==> src/rtl/shader_pkg.sv <==
// Shared types for the shader program loader: instruction word and FSM states.
package shader_pkg;

  typedef logic [7:0] instr_t;

  localparam int NUM_INSTR_DEFAULT = 16;

  typedef enum logic [1:0] {
    IDLE,
    PENDING,
    LOAD
  } state_t;

endpackage

==> src/rtl/spi_byte_rx.sv <==
// SPI slave byte receiver (CPOL=0, CPHA=1, MSB first) sampled in the pixel clock domain.
module spi_byte_rx
  import shader_pkg::*;
#(
  parameter int SYNC_STAGES = 2
) (
  input  logic   clk_i,
  input  logic   rst_i,
  input  logic   spi_sclk_i,
  input  logic   spi_mosi_i,
  input  logic   spi_cs_ni,
  output logic   byte_valid_o,
  output instr_t byte_data_o,
  output logic   cs_rise_o,
  output logic   cs_fall_o,
  output logic   partial_o
);

  logic [SYNC_STAGES-1:0] sclk_sync_q;
  logic [SYNC_STAGES-1:0] mosi_sync_q;
  logic [SYNC_STAGES-1:0] cs_sync_q;
  logic                   sclk_prev_q;
  logic                   cs_prev_q;
  logic [2:0]             bit_cnt_q;
  instr_t                 shift_q;
  logic                   byte_valid_q;

  logic sclk_s, mosi_s, cs_s, sclk_fall;

  assign sclk_s    = sclk_sync_q[SYNC_STAGES-1];
  assign mosi_s    = mosi_sync_q[SYNC_STAGES-1];
  assign cs_s      = cs_sync_q[SYNC_STAGES-1];
  assign sclk_fall = sclk_prev_q & ~sclk_s;

  // CS resets to its idle (high) level so reset release never fakes an edge.
  always_ff @(posedge clk_i or posedge rst_i) begin
    if (rst_i) begin
      sclk_sync_q <= '0;
      mosi_sync_q <= '0;
      cs_sync_q   <= '1;
      sclk_prev_q <= 1'b0;
      cs_prev_q   <= 1'b1;
    end else begin
      sclk_sync_q <= {sclk_sync_q[SYNC_STAGES-2:0], spi_sclk_i};
      mosi_sync_q <= {mosi_sync_q[SYNC_STAGES-2:0], spi_mosi_i};
      cs_sync_q   <= {cs_sync_q[SYNC_STAGES-2:0], spi_cs_ni};
      sclk_prev_q <= sclk_s;
      cs_prev_q   <= cs_s;
    end
  end

  always_ff @(posedge clk_i or posedge rst_i) begin
    if (rst_i) begin
      bit_cnt_q    <= '0;
      shift_q      <= '0;
      byte_valid_q <= 1'b0;
    end else begin
      byte_valid_q <= 1'b0;
      if (cs_s) begin
        bit_cnt_q <= '0;
      end else if (sclk_fall) begin
        shift_q   <= {shift_q[6:0], mosi_s};
        bit_cnt_q <= bit_cnt_q + 3'd1;
        if (bit_cnt_q == 3'd7) begin
          byte_valid_q <= 1'b1;
        end
      end
    end
  end

  assign byte_valid_o = byte_valid_q;
  assign byte_data_o  = shift_q;
  assign cs_rise_o    = cs_s & ~cs_prev_q;
  assign cs_fall_o    = ~cs_s & cs_prev_q;
  // Bit count still holds the trailing bits during the CS rise cycle.
  assign partial_o    = (bit_cnt_q != 3'd0);

endmodule

==> src/rtl/shader_load_ctrl.sv <==
// Stages a full shader program received over SPI and bursts it into shader memory
// at the next vblank rising edge, so a frame never runs a mixed program.
module shader_load_ctrl
  import shader_pkg::*;
#(
  parameter int NUM_INSTR   = NUM_INSTR_DEFAULT,
  parameter int SYNC_STAGES = 2
) (
  input  logic       clk_i,
  input  logic       rst_i,
  input  logic       spi_sclk_i,
  input  logic       spi_mosi_i,
  input  logic       spi_cs_ni,
  input  logic       vblank_i,
  output logic       mem_load_o,
  output logic [7:0] mem_instr_o,
  output logic       busy_o,
  output logic       done_o,
  output logic       err_o
);

  localparam int IDX_W = $clog2(NUM_INSTR);
  localparam int CNT_W = $clog2(NUM_INSTR + 1);

  logic   byte_valid, cs_rise, cs_fall, partial;
  instr_t byte_data;

  spi_byte_rx #(
    .SYNC_STAGES (SYNC_STAGES)
  ) u_rx (
    .clk_i        (clk_i),
    .rst_i        (rst_i),
    .spi_sclk_i   (spi_sclk_i),
    .spi_mosi_i   (spi_mosi_i),
    .spi_cs_ni    (spi_cs_ni),
    .byte_valid_o (byte_valid),
    .byte_data_o  (byte_data),
    .cs_rise_o    (cs_rise),
    .cs_fall_o    (cs_fall),
    .partial_o    (partial)
  );

  instr_t           staging_q [NUM_INSTR];
  logic [CNT_W-1:0] byte_cnt_q;
  logic             overflow_q;
  logic             frame_acc_q;
  logic             vblank_q;
  state_t           state_q, state_d;
  logic [IDX_W-1:0] idx_q, idx_d;
  logic             mem_load_q, mem_load_d;
  instr_t           mem_instr_q, mem_instr_d;
  logic             done_q, done_d;
  logic             err_q, err_d;

  logic frame_ok, vblank_rise, stage_wr;

  assign stage_wr    = byte_valid && frame_acc_q && (byte_cnt_q < CNT_W'(NUM_INSTR));
  assign frame_ok    = frame_acc_q && (byte_cnt_q == CNT_W'(NUM_INSTR)) && !overflow_q && !partial;
  assign vblank_rise = vblank_i && !vblank_q;

  always_ff @(posedge clk_i) begin
    if (stage_wr) begin
      staging_q[byte_cnt_q[IDX_W-1:0]] <= byte_data;
    end
  end

  // A frame only owns the staging buffer if it began while nothing was pending.
  always_ff @(posedge clk_i or posedge rst_i) begin
    if (rst_i) begin
      byte_cnt_q  <= '0;
      overflow_q  <= 1'b0;
      frame_acc_q <= 1'b0;
      vblank_q    <= 1'b0;
    end else begin
      vblank_q <= vblank_i;
      if (cs_fall) begin
        byte_cnt_q  <= '0;
        overflow_q  <= 1'b0;
        frame_acc_q <= (state_q == IDLE);
      end else if (byte_valid) begin
        if (byte_cnt_q < CNT_W'(NUM_INSTR)) begin
          byte_cnt_q <= byte_cnt_q + CNT_W'(1);
        end else begin
          overflow_q <= 1'b1;
        end
      end
    end
  end

  always_ff @(posedge clk_i or posedge rst_i) begin
    if (rst_i) begin
      state_q     <= IDLE;
      idx_q       <= '0;
      mem_load_q  <= 1'b0;
      mem_instr_q <= '0;
      done_q      <= 1'b0;
      err_q       <= 1'b0;
    end else begin
      state_q     <= state_d;
      idx_q       <= idx_d;
      mem_load_q  <= mem_load_d;
      mem_instr_q <= mem_instr_d;
      done_q      <= done_d;
      err_q       <= err_d;
    end
  end

  always_comb begin
    state_d = state_q;
    idx_d   = idx_q;
    done_d  = 1'b0;
    err_d   = cs_rise && !frame_ok;
    case (state_q)
      IDLE: begin
        if (cs_rise && frame_ok) begin
          state_d = PENDING;
        end
      end
      PENDING: begin
        if (vblank_rise) begin
          state_d = LOAD;
          idx_d   = '0;
        end
      end
      LOAD: begin
        if (idx_q == IDX_W'(NUM_INSTR - 1)) begin
          state_d = IDLE;
          done_d  = 1'b1;
        end else begin
          idx_d = idx_q + IDX_W'(1);
        end
      end
      default: state_d = IDLE;
    endcase
    // Outputs are registered from the next state so the burst starts the cycle after the edge.
    mem_load_d  = (state_d == LOAD);
    mem_instr_d = mem_load_d ? staging_q[idx_d] : mem_instr_q;
  end

  assign mem_load_o  = mem_load_q;
  assign mem_instr_o = mem_instr_q;
  assign busy_o      = (state_q != IDLE);
  assign done_o      = done_q;
  assign err_o       = err_q;

endmodule
==> config.mk <==
export PLATFORM = asap7
export DESIGN_NAME = shader_load_ctrl
export DESIGN_NICKNAME = d
export VERILOG_FILES = /design/src/rtl/shader_pkg.sv /design/src/rtl/spi_byte_rx.sv /design/src/rtl/shader_load_ctrl.sv
export SDC_FILE = /design/constraint.sdc
export NUM_CORES = 1
export LEC_CHECK = 0
export BUFFER_PORTS_ARGS = -buffer_cell BUFx2_ASAP7_75t_R
export CAP_MARGIN = 20
export CORE_ASPECT_RATIO = 1.4
export CORE_UTILIZATION = 23
export CORNER = BC
export DETAILED_ROUTE_END_ITERATION = 7
export GPL_TIMING_DRIVEN = 1
export PLACE_DENSITY_LB_ADDON = 0.2
export SYNTH_ARGS = -nofsm -noshare
export SYNTH_HDL_FRONTEND = slang
export SYNTH_SLANG_ARGS = --single-unit
==> constraint.sdc <==
# times in ps, capacitances in fF
create_clock -name clk_i -period 321 [get_ports clk_i]
set_clock_uncertainty 10 [all_clocks]
set_input_delay 32.1 -clock clk_i [delete_from_list [all_inputs] [get_ports clk_i]]
set_output_delay 32.1 -clock clk_i [all_outputs]
set_load 1 [all_outputs]
Word-level counts from Yosys, hierarchy flattened:

Memories as Yosys holds them, arrays and structs flattened. A register that Yosys moved wholly into a read port is not among the register bits.
Cells that the tools add are included.

* register bits: 37
* RAM bits: 128
* input bits: 6
* output and inout bits: 12
* word-level logic and storage cells: 78
* memories: 1

* $add $sub $neg: 3
* $lt $le $gt $ge: 1
* equal/unequal tests: 7
* muxes and demuxes: 22
* bitwise gates (word level): 6
* reductions and logical operators: 21

Memories
* staging_q: words 16, bits a word 8, read ports 1, clocked after memory_dff 1, wr ports 1, line shader_load_ctrl.sv:43 `instr_t staging_q [NUM_INSTR];`

Operators by type and width (number)
* two-way mux 5 bit: 3
* two-way mux 1 bit: 10
* logical AND 1 bit: 8
* two-way mux 4 bit: 2
* one-hot mux 4 bit (2 select lines): 1
* nonzero test 2 bit: 4
* two-way mux 2 bit: 3
* two-way mux 3 bit: 2
* one-hot mux 2 bit (3 select lines): 1
* AND reduction 2 bit: 3
* adder 5 x 1 -> 5 bit (second input constant): 1
* == test 5 bit (second input constant): 1
* less-than comparator 5 bit (second input constant): 1
* adder 4 x 1 -> 4 bit (second input constant): 1
* == test 2 bit (second input constant): 2
* == test 4 bit (second input constant): 1
* zero test 1 bit: 4
* adder 3 x 1 -> 3 bit (second input constant): 1
* AND 1 bit: 3
* == test 3 bit (second input constant): 1
* inverter 1 bit: 3
* nonzero test 3 bit: 1
* == test 2 x 1 -> 1 bit (second input constant): 1
* zero test 2 bit: 1
* != test 2 bit (second input constant): 1

Longest topological paths before layout:

Gate-level depths: netlist (run 1).

* depth in word-level cells: 8
* mapped depth: 11
* gate-level depth less buffers: 8

Hierarchy:

A second synthesis (run 1) with hierarchy kept.

* cells, all modules: 906
* area, all modules: 125.986 um^2

Modules (own cells, without submodules)
* shader_load_ctrl: instances 1, cells each 832, area an instance 113.476 um^2, seq. area each 46.423 um^2
* spi_byte_rx: instances 1, cells each 74, area an instance 12.510 um^2, seq. area each 7.582 um^2

Worst setup path before layout (run 1):

Ideal clock, no wire load.

* path type: register -> register
* from: register state_q[0]
* to: register mem_instr_q[6] (netlist: mem_instr_o[6]), read port of staging_q
* library setup time: 14.8 ps
* arrival: 239.3 ps
* data required time: 296.2 ps
* slack: 56.9 ps
* cell stages (with the launch flop): 10
* buffers on the path: 2
* clock period less this slack: 264.1 ps
* path through: DFFASRHQNx1 INVx2 OR4x2 BUFx2 BUFx2 AND4x1 AO211x2 OA211x2 NOR2x1 OA211x2

* word-level cells in the longest chain between the ends: 3
* elaborated cells between the ends (all ways): 9
* those cells by class: 3 x eq/ne; 5 x mux; 1 x reduce/logical

Ends and longest elaborated chain
* start, declared: line shader_load_ctrl.sv:48 `state_t state_q, state_d;`
* start signal, assigned: line shader_load_ctrl.sv:99 `state_q <= state_d;`
* == test 2 bit (tied with other cells): line shader_load_ctrl.sv:113 `case (state_q)`
* one-hot mux 2 bit (3 select lines): line shader_load_ctrl.sv:113
* == test 2 bit: line shader_load_ctrl.sv:136 `mem_load_d = (state_d == LOAD);`
* end, declared: line shader_load_ctrl.sv:51 `instr_t mem_instr_q, mem_instr_d;`

Several ways; a longest one is shown, not always the timed one.
A chain may end at the register's enable or synchronous reset.

Worst setup path in the final report (run 1):

* from: register idx_q[2]
* to: register mem_instr_q[1] (netlist: mem_instr_o[1]), read port of staging_q

* word-level cells in the longest chain between the ends: 4
* elaborated cells between the ends (all ways): 8
* those cells by class: 1 x add/sub; 2 x eq/ne; 5 x mux

Ends and longest elaborated chain
* start, declared: line shader_load_ctrl.sv:49 `logic [IDX_W-1:0] idx_q, idx_d;`
* start signal, assigned: line shader_load_ctrl.sv:100 `idx_q <= idx_d;`
* parallel branches: the longest is 4 deep, another holds adder 4 x 1 -> 4 bit

Parallel ways; which one is timed is not known.

==> results.ini, run 1 <==
[status]
status=finished clean

[finish]
fin_util_pct=25.8
mostFrequentLayoutCells=AOI21x1 (139), DFFHQNx1 (128), AND2x2 (109), AND4x1 (53)
syn_to_final_growth_pct=11.5
nets=893
multiInputGateArea_um2=59.0
layout_commonest_cell=AOI21x1
final_cell_area_um2=134
nFillCells=2310
drive_above_1_share_pct=29.9
n_antenna_cell=0
regArea_um2=54.0
fin_cells=1100

[global_routing]
grt_use_total_pct=6.00
grt_pass1_vias=7217
grt_max_degree=39
overflow=0
grt_pass1_wl_mm=4.47

[worst_setup_path]
critical_path_class=reg2reg
path_cells=NOR3x1 -> OR4x2 -> NAND3x2 -> BUFx3 -> AOI211x1 -> OA21x2 -> OR5x1 -> AND4x2
critPathCaptureType=register
cp_data_required_time_ps=366
critPathLaunchType=register
cp_slowest_cell=DFFASRHQNx1
critical-path-max-stage-delay_ps=51
crit_arrival_ps=348
cp_max_fo=18

[cts]
cts_made_buffers=17
ctsResizeCount=0
clockBufferDepth=2
clk_pin_slew_ps=12
postCtsSetupBuffers=0
cts_sinks=172
cts_htree_levels=4
root_buffer=BUFx8
clk_latency_ps=64
holdBufCountCts=16
cts_tree=built

[power_and_ir_drop]
clkPwrFrac_pct=53.5
leakagePower_nw=88.4
seq_power_share_pct=44.7
power_density_nw_per_um2=13900
switching_share_pct=25.6
p_sw_mw=0.478
ir_worst_vdd_mv=5.52
power.share.combinational_pct=1.8
total_power_mw=1.87
p_int_mw=1.39

[placement]
dp_slack_ps=29.6
placed_area_um2=126
dp.cells=1052
portBuffers=17
place_congestion=0.526
dpl.hpwl_mm=2.09

[timing]
worst_pin_slew_ps=170
grt_setup_unrepaired=false
setup_ws_ps=18.4
holdWs_ps=2.36
setup_viol=0
max_slew_margin_pct=46.9
finalCritPeriodShare_pct=94.3
max_clock_freq_ghz=3.30
finalHoldViolCount=0
slew_viol_final=0
tns_ps=0
fin_crit_ps=303

[synth]
synth_area_um2=121
synth_cell_types=42
synth_area_leaders=DFFHQNx1 (31%), DFFASRHQNx1 (14%), AOI21x1 (13%), AND2x2 (7.9%), AND4x1 (4.5%)
yosysSeqAreaShare_pct=44.8
syn_avg_cell_area_um2=0.142
synth_top_area_cell=DFFHQNx1
ys_ff_latch=172
synth-async-reset-ratio_pct=25.6
ys.flop_type=DFFHQNx1
synth_top_area_share_pct=30.9
synth_cells=847
ys_warn_count=1

[floorplanning]
rows=100
io_pins=18
initial_core_util_pct=23.2
die_h_um=29.1
die_w_um=21.4
dieArea_um2=621
core_um2=521

[drt]
firstDrtPassIters=3
routed_wl_mm=3.03
ant_nets=0
vias=7699
drc=0
routed_via_density=7.00
routedWlPerCell_um=2.75
drtIter0Drc=133

[worst_hold_path]
worstHoldPathType=in2async

[flow_run]
maxCapViolCount=0

[final timing paths]
path	end	depth (start not counted)	slack (ps)	startpoint
setup / recovery	mem_instr_o[1]	8	18	idx_q[2]
hold / removal	err_o	2	2	rst_i
setup reg to reg	mem_instr_o[1]	8	18	idx_q[2]
hold reg to reg	u_rx.sclk_sync_q[1]	1	19	u_rx.sclk_sync_q[0]
max in group asynchronous	mem_instr_o[7]	3	222	rst_i
min in group clk_i	vblank_q	5	8	vblank_i
[synth_stat cells, types with 2 or more instances]
cell type    instances
INVx1               35
AO32x1               4
OR3x1               20
NAND2x1             44
OA21x2               7
OAI21x1              4
DFFHQNx1           128
AND3x1              43
AND5x1               3
AO21x1              31
AND4x1              53
OAI22x1              7
BUFx6f               3
AOI211x1             2
AOI21x1            139
BUFx3                4
AO211x2             14
NOR2x1              23
DFFASRHQNx1         44
OA211x2             25
AND2x2             109
INVx2                5
AO33x2               3
BUFx2               61
OR2x2               15
OR5x1                3
OR4x1                2
NAND2x2              2
[power by group through the flow]
stage               sequential (mW)  combinational [mW]  clock (mW)
detailed placement            0.861              0.0301           0
finish                        0.835              0.0338       0.999
global route                  0.839              0.0362        1.04
CTS                           0.838              0.0343        1.01
global placement              0.861              0.0297           0
floorplan                     0.790              0.0803           0
[sequential cells by signal, summed over array words and instances (netlist names)]
name,flops
u_rx.byte_valid_o,1
mem_load_o,1
u_rx.sclk_prev_q,1
state_q,1
err_o,1
staging_q,128
u_rx.cs_prev_q,1
overflow_q,1
u_rx.sclk_sync_q,2
vblank_q,1
u_rx.mosi_sync_q,2
u_rx.cs_sync_q,2
u_rx.byte_data_o,8
done_o,1
mem_instr_o,8
byte_cnt_q,5
u_rx.bit_cnt_q,3
idx_q,4
frame_acc_q,1
[cell families (layout without fill, tap and decap cells)]
kind of cell	after synthesis	after routing	share of synthesized area, %
flip-flops	172	172	44.8
buffers and inverters	111	121	6.23
XOR/XNOR	2	2	0.266
other	1	44	0.0363
AND/OR/NAND/NOR	323	323	24.7
AO/OA/AOI/OAI	238	238	24.0
[layout make-up]
class                           instances  area share, %
Clock inverter                          8          0.781
Inverter                               41           1.41
Timing Repair Buffer                   48           2.98
Clock buffer                           24           5.00
Multi-Input combinational cell        563           43.9
Sequential cell                       172           40.2
Tie cell                               44           1.43
Tap cell                              200           4.34
[critical path: cells and delay by family (launching register included)]
| kind | cells | cell delay [ps] |
|---|---|---|
| flip-flops | 1 | 51 |
| AO/OA/AOI/OAI | 2 | 42 |
| AND/OR/NAND/NOR | 5 | 148 |
| buffers and inverters | 1 | 34 |
[layer usage]
metal / global-route usage, % / routed length, um / vias to the layer above
M1: - / - / 2980
M2: 13.0 / 1250 / 4475
M3: 13.3 / 1640 / 209
M4: 1.07 / 81 / 35
M5: 1.62 / 59 / 0
M6: 0 / 0 / 0
M7: 0 / 0 / -
Note: power is estimated with default switching activity, not from simulation.
==> run 2, diff against run 1 <==
--- a/config.mk
+++ b/config.mk
@@ -8,9 +8,10 @@
 export BUFFER_PORTS_ARGS = -buffer_cell BUFx2_ASAP7_75t_R
 export CAP_MARGIN = 20
 export CORE_ASPECT_RATIO = 1.4
-export CORE_UTILIZATION = 23
+export CORE_UTILIZATION = 51
 export CORNER = BC
 export DETAILED_ROUTE_END_ITERATION = 7
+export GPL_ROUTABILITY_DRIVEN = 0
 export GPL_TIMING_DRIVEN = 1
 export PLACE_DENSITY_LB_ADDON = 0.2
 export SYNTH_ARGS = -nofsm -noshare
==> results.ini, run 2 (synthesized netlist as in run 1, its figures left out) <==
[status]
status=finished clean  ; unchanged

[worst_setup_path]
critical_path_class=reg2reg  ; unchanged
critPathLaunchType=register  ; unchanged
crit_arrival_ps=329  ; was 348 ps
regToRegEndpoint=mem_instr_o[6]  ; was mem_instr_o[1]
critPathCaptureType=register  ; unchanged
r2r_slack_ps=31  ; was 18 ps
cp_data_required_time_ps=360  ; was 366 ps
r2r_start=state_q[0]  ; was idx_q[2]
reg2reg_depth=8  ; unchanged
cp_max_fo=48  ; was 18

[drt]
m3_length_mm=1.47  ; was 1.64 mm
routedWlPerCell_um=2.56  ; was 2.75 um
firstDrtPassIters=4  ; was 3
drc=0  ; unchanged
ant_nets=0  ; unchanged
wl_m2_um=923  ; was 1.25 mm
routed_via_density=7.63  ; was 7.00
m4_length_um=193  ; was 81 um
vias=7900  ; was 7,699
routed_wl_mm=2.65  ; was 3.03 mm
drtIter0Drc=176  ; was 133

[timing]
finalCritPeriodShare_pct=90.5  ; was 94.3%
tns_ps=0  ; unchanged
slew_viol_final=0  ; unchanged
max_clock_freq_ghz=3.44  ; was 3.30 GHz
finalHoldViolCount=0  ; unchanged
fin_crit_ps=290  ; was 303 ps
max_slew_margin_pct=56.5  ; was 46.9%
grt_setup_unrepaired=false  ; unchanged
setup_viol=0  ; unchanged
worst_pin_slew_ps=139  ; was 170 ps

[finish]
nets=895  ; was 893
final_cell_area_um2=133  ; was 134 um2
regArea_um2=54.0  ; unchanged
layout_commonest_cell=AOI21x1  ; unchanged
fin_util_pct=56.5  ; was 25.8%
syn_to_final_growth_pct=9.86  ; was 11.5%
multiInputGateArea_um2=59.0  ; unchanged
drive_above_1_share_pct=30.0  ; was 29.9%
nFillCells=1158  ; was 2,310
n_antenna_cell=0  ; unchanged
largest_reg_flops=128  ; unchanged
mostFrequentLayoutCells=AOI21x1 (139), DFFHQNx1 (128), AND2x2 (109), AND4x1 (53)  ; unchanged

[global_routing]
grt_pass1_vias=7280  ; was 7,217
overflow=0  ; unchanged
grt_pass1_wl_mm=4.01  ; was 4.47 mm
grt_max_degree=49  ; was 39
grt_use_total_pct=10.7  ; was 6.00%

[placement]
placed_area_um2=124  ; was 126 um2
dpl.hpwl_mm=1.93  ; was 2.09 mm
portBuffers=17  ; unchanged

[floorplanning]
die_h_um=20.2  ; was 29.1 um
core_um2=234  ; was 521 um2
dieArea_um2=303  ; was 621 um2
io_pins=18  ; unchanged
rows=67  ; was 100
initial_core_util_pct=51.4  ; was 23.2%
die_w_um=15.0  ; was 21.4 um

[cts]
cts_tree=built  ; unchanged
cts_htree_levels=4  ; unchanged
cts_made_buffers=17  ; unchanged
clk_latency_ps=64  ; about the same
cts_sinks=172  ; unchanged
holdBufCountCts=18  ; was 16
ctsResizeCount=0  ; unchanged
clk_pin_slew_ps=14  ; was 12 ps
root_buffer=BUFx4  ; was BUFx8
postCtsSetupBuffers=0  ; unchanged
clockBufferDepth=2  ; unchanged

[power_and_ir_drop]
ir_worst_vdd_mv=6.57  ; was 5.52 mV
leakagePower_nw=87.6  ; was 88.4 nW
power_density_nw_per_um2=13200  ; was 13,900 nW/um2

[worst_hold_path]
whs_endpoint=u_rx.mosi_sync_q[0]
hold_start=spi_mosi_i
worstHoldPathType=in2reg  ; was in2async
whs_path_depth=5

[flow_run]
maxCapViolCount=0  ; unchanged

==> run 2: worst max-delay path: stages (launching register included) <==
cell and delay (ps):
DFFASRHQNx1 59, INVx2 18, OR4x2 40, BUFx6f 24
AND4x1 28, AO211x2 17, OA211x2 26, NOR2x1 9
OA211x2 20
==> run 2: worst max path at each step <==
stage | cells past startpoint | startpoint | slack (ps) | to
6_report | 8 | state_q[0] | 31 | mem_instr_o[6]
5_1_grt | 7 | state_q[0] | 26 | mem_instr_o[1]
4_1_cts | 8 | state_q[0] | 34 | mem_instr_o[1]
3_5_place_dp | 8 | state_q[0] | 38 | mem_instr_o[1]
3_3_place_gp | 8 | state_q[0] | 42 | mem_instr_o[1]
2_1_floorplan | 9 | state_q[0] | 57 | mem_instr_o[6]
==> run 2: area by class of cell <==
| type | count | area share [%] |
|---|---|---|
| tie | 44 | 1.45 |
| multi-input combinational | 563 | 44.6 |
| clock inverter | 9 | 1.32 |
| timing repair buffer | 50 | 3.16 |
| clock buffer | 23 | 4.37 |
| sequential | 172 | 40.8 |
| tap | 134 | 2.95 |
| inverter | 41 | 1.43 |
==> run 2: report_power, final <==
part           switching [mW]  internal (mW)  leakage, nW
Combinational          0.0190         0.0159         60.3
Sequential             0.0691          0.760         20.8
Clock                   0.348          0.543         6.45
==> run 2: metrics by stage <==
| stage | hold WS [ps] | setup WS [ps] | std cells | total power [mW] |
|---|---|---|---|---|
| global placement | 21.2 | 42.3 | 984 | 0.882 |
| finish | 3.40 | 30.6 | 1036 | 1.75 |
| floorplan | 12.1 | 56.9 | 890 | 0.870 |
| global route | 0.248 | 26.3 | 1036 | 1.79 |
| detailed placement | 22.0 | 38.4 | 984 | 0.883 |
| CTS | 0.839 | 34.1 | 1034 | 1.76 |
==> run 2: layer usage <==
metal,vias up,track usage [%],part of all wire [%]
M5,2,2.50,1.9
M7,-,0.168,0.15
M1,2984,-,-
M4,48,2.53,7.3
M2,4439,22.2,35
M3,425,24.4,56
M6,2,0,0
==> run 3, diff against run 2 <==
--- a/config.mk
+++ b/config.mk
@@ -13,7 +13,7 @@
 export DETAILED_ROUTE_END_ITERATION = 7
 export GPL_ROUTABILITY_DRIVEN = 0
 export GPL_TIMING_DRIVEN = 1
-export PLACE_DENSITY_LB_ADDON = 0.2
+export PLACE_DENSITY = 0.71
 export SYNTH_ARGS = -nofsm -noshare
 export SYNTH_HDL_FRONTEND = slang
 export SYNTH_SLANG_ARGS = --single-unit
==> results.ini, run 3 (synthesized netlist as in run 1, its figures left out) <==
[timing]
slew_viol_final=0  ; unchanged
worst_pin_slew_ps=161  ; was 139 ps
finalCritPeriodShare_pct=90.1  ; was 90.5%
grt_setup_unrepaired=false  ; unchanged
setup_viol=0  ; unchanged
setup_ws_ps=31.9  ; was 30.6 ps
tns_ps=0  ; unchanged
max_slew_margin_pct=49.8  ; was 56.5%
max_clock_freq_ghz=3.46  ; was 3.44 GHz
fin_crit_ps=289  ; was 290 ps
finalHoldViolCount=0  ; unchanged

[cts]
cts_tree=built  ; unchanged
clk_latency_ps=64  ; about the same
root_buffer=BUFx4  ; unchanged
ctsResizeCount=0  ; unchanged
clk_pin_slew_ps=13  ; was 14 ps
cts_sinks=172  ; unchanged
cts_htree_levels=4  ; unchanged
cts_made_buffers=17  ; unchanged
clockBufferDepth=2  ; unchanged

[placement]
portBuffers=17  ; unchanged
dp.cells=984  ; unchanged
dp_slack_ps=38.9  ; was 38.4 ps
dpl.hpwl_mm=1.83  ; was 1.93 mm

[flow_run]
maxCapViolCount=0  ; unchanged

[drt]
drtIter0Drc=246  ; was 176
drc=0  ; unchanged
vias=7804  ; was 7,900
routed_wl_mm=2.57  ; was 2.65 mm
ant_nets=0  ; unchanged
routedWlPerCell_um=2.49  ; was 2.56 um
firstDrtPassIters=4  ; unchanged
routed_via_density=7.55  ; was 7.63

[finish]
drive_above_1_share_pct=29.9  ; was 30.0%
layout_commonest_cell=AOI21x1  ; unchanged
multiInputGateArea_um2=59.0  ; unchanged
regArea_um2=54.0  ; unchanged
fin_cells=1034  ; was 1,036
mostFrequentLayoutCells=AOI21x1 (139), DFFHQNx1 (128), AND2x2 (109), AND4x1 (53)  ; unchanged
syn_to_final_growth_pct=7.57  ; was 9.86%
nets=893  ; was 895
nFillCells=1198  ; was 1,158
n_antenna_cell=0  ; unchanged
largest_reg_flops=128  ; unchanged

[power_and_ir_drop]
leakagePower_nw=85.2  ; was 87.6 nW
ir_worst_vdd_mv=3.89  ; was 6.57 mV
power_density_nw_per_um2=12100  ; was 13,200 nW/um2

[global_routing]
grt_use_total_pct=10.6  ; was 10.7%
grt_max_degree=49  ; unchanged
grt_pass1_vias=7249  ; was 7,280
overflow=0  ; unchanged
grt_pass1_wl_mm=3.98  ; was 4.01 mm

[worst_hold_path]
worstHoldPathType=in2reg  ; unchanged

[worst_setup_path]
cp_max_fo=22  ; was 48
critical_path_class=reg2reg  ; unchanged
r2r_slack_ps=32  ; was 31 ps
critPathLaunchType=register  ; unchanged
critPathCaptureType=register  ; unchanged
crit_arrival_ps=338  ; was 329 ps
cp_data_required_time_ps=370  ; was 360 ps

[floorplanning]
initial_core_util_pct=51.4  ; unchanged
die_h_um=20.2  ; unchanged
core_um2=234  ; unchanged
io_pins=18  ; unchanged
rows=67  ; unchanged
dieArea_um2=303  ; unchanged
die_w_um=15.0  ; unchanged

[status]
status=finished clean  ; unchanged

run 3: changes by cell type in the layout (fill, tap and decap cells not counted):
cell and delta:
INVx5 +3, BUFx4 +1, BUFx3 +4, BUFx24 -5
BUFx12 +2, BUFx2 -1, INVx3 +3, INVx4 -1
BUFx6f -4, CKINVDCx5p33 -4
run 3: per-layer routing:
metal	up-vias	GRT usage [%]	wire length [um]
M1	2980	-	-
M2	4408	22.2	926
M3	367	23.7	1410
M4	49	2.27	164
M5	0	2.81	64
M6	0	0	0
M7	-	0	0
run 3: area by class of cell:
class | count | area share [%]
sequential | 172 | 41.6
tie | 44 | 1.48
inverter | 41 | 1.46
multi-input combinational | 563 | 45.5
clock inverter | 10 | 0.697
timing repair buffer | 48 | 2.93
tap | 134 | 3.01
clock buffer | 22 | 3.27
run 3: path summary, 6_finish.rpt:
check	start	end	cells after the start
min reg2reg	u_rx.cs_sync_q[0]	u_rx.cs_sync_q[1]	1
max reg2reg	mem_load_o	mem_instr_o[3]	8
max	mem_load_o	mem_instr_o[3]	8
min in group asynchronous	rst_i	frame_acc_q	3
min	spi_mosi_i	u_rx.mosi_sync_q[0]	5
max in group asynchronous	rst_i	u_rx.byte_data_o[5]	4
run 3: per-stage QoR:
| stage | instance area, um2 | utilization [%] | power [mW] | hold slack [ps] |
|---|---|---|---|---|
| floorplan | 122 | - | 0.870 | 12.1 |
| detailed placement | 123 | 52.6 | 0.882 | 21.3 |
| global placement | 123 | 52.6 | 0.882 | 21.0 |
| CTS | 130 | 55.3 | 1.58 | 1.11 |
| finish | 130 | 55.3 | 1.58 | 4.34 |
| global route | 130 | 55.3 | 1.60 | 1.13 |
run 3: critical path, cell delays in order (launching register included):
cell	delay (ps)
DFFASRHQNx1	68
INVx3	13
AND2x2	21
AO221x2	27
BUFx3	27
AND2x2	32
AO33x2	33
OR3x1	21
OA211x2	25
run 3: what timing repair did:
item                                   CTS  global route
setup buffers                            0             0
hold buffers                            17             1
endpoints found under the hold margin   20             1
run 3: power breakdown:
part           internal (mW)  switching (mW)
registers              0.760          0.0691
clock network          0.388           0.325
logic                 0.0152          0.0187
total                   1.16           0.412
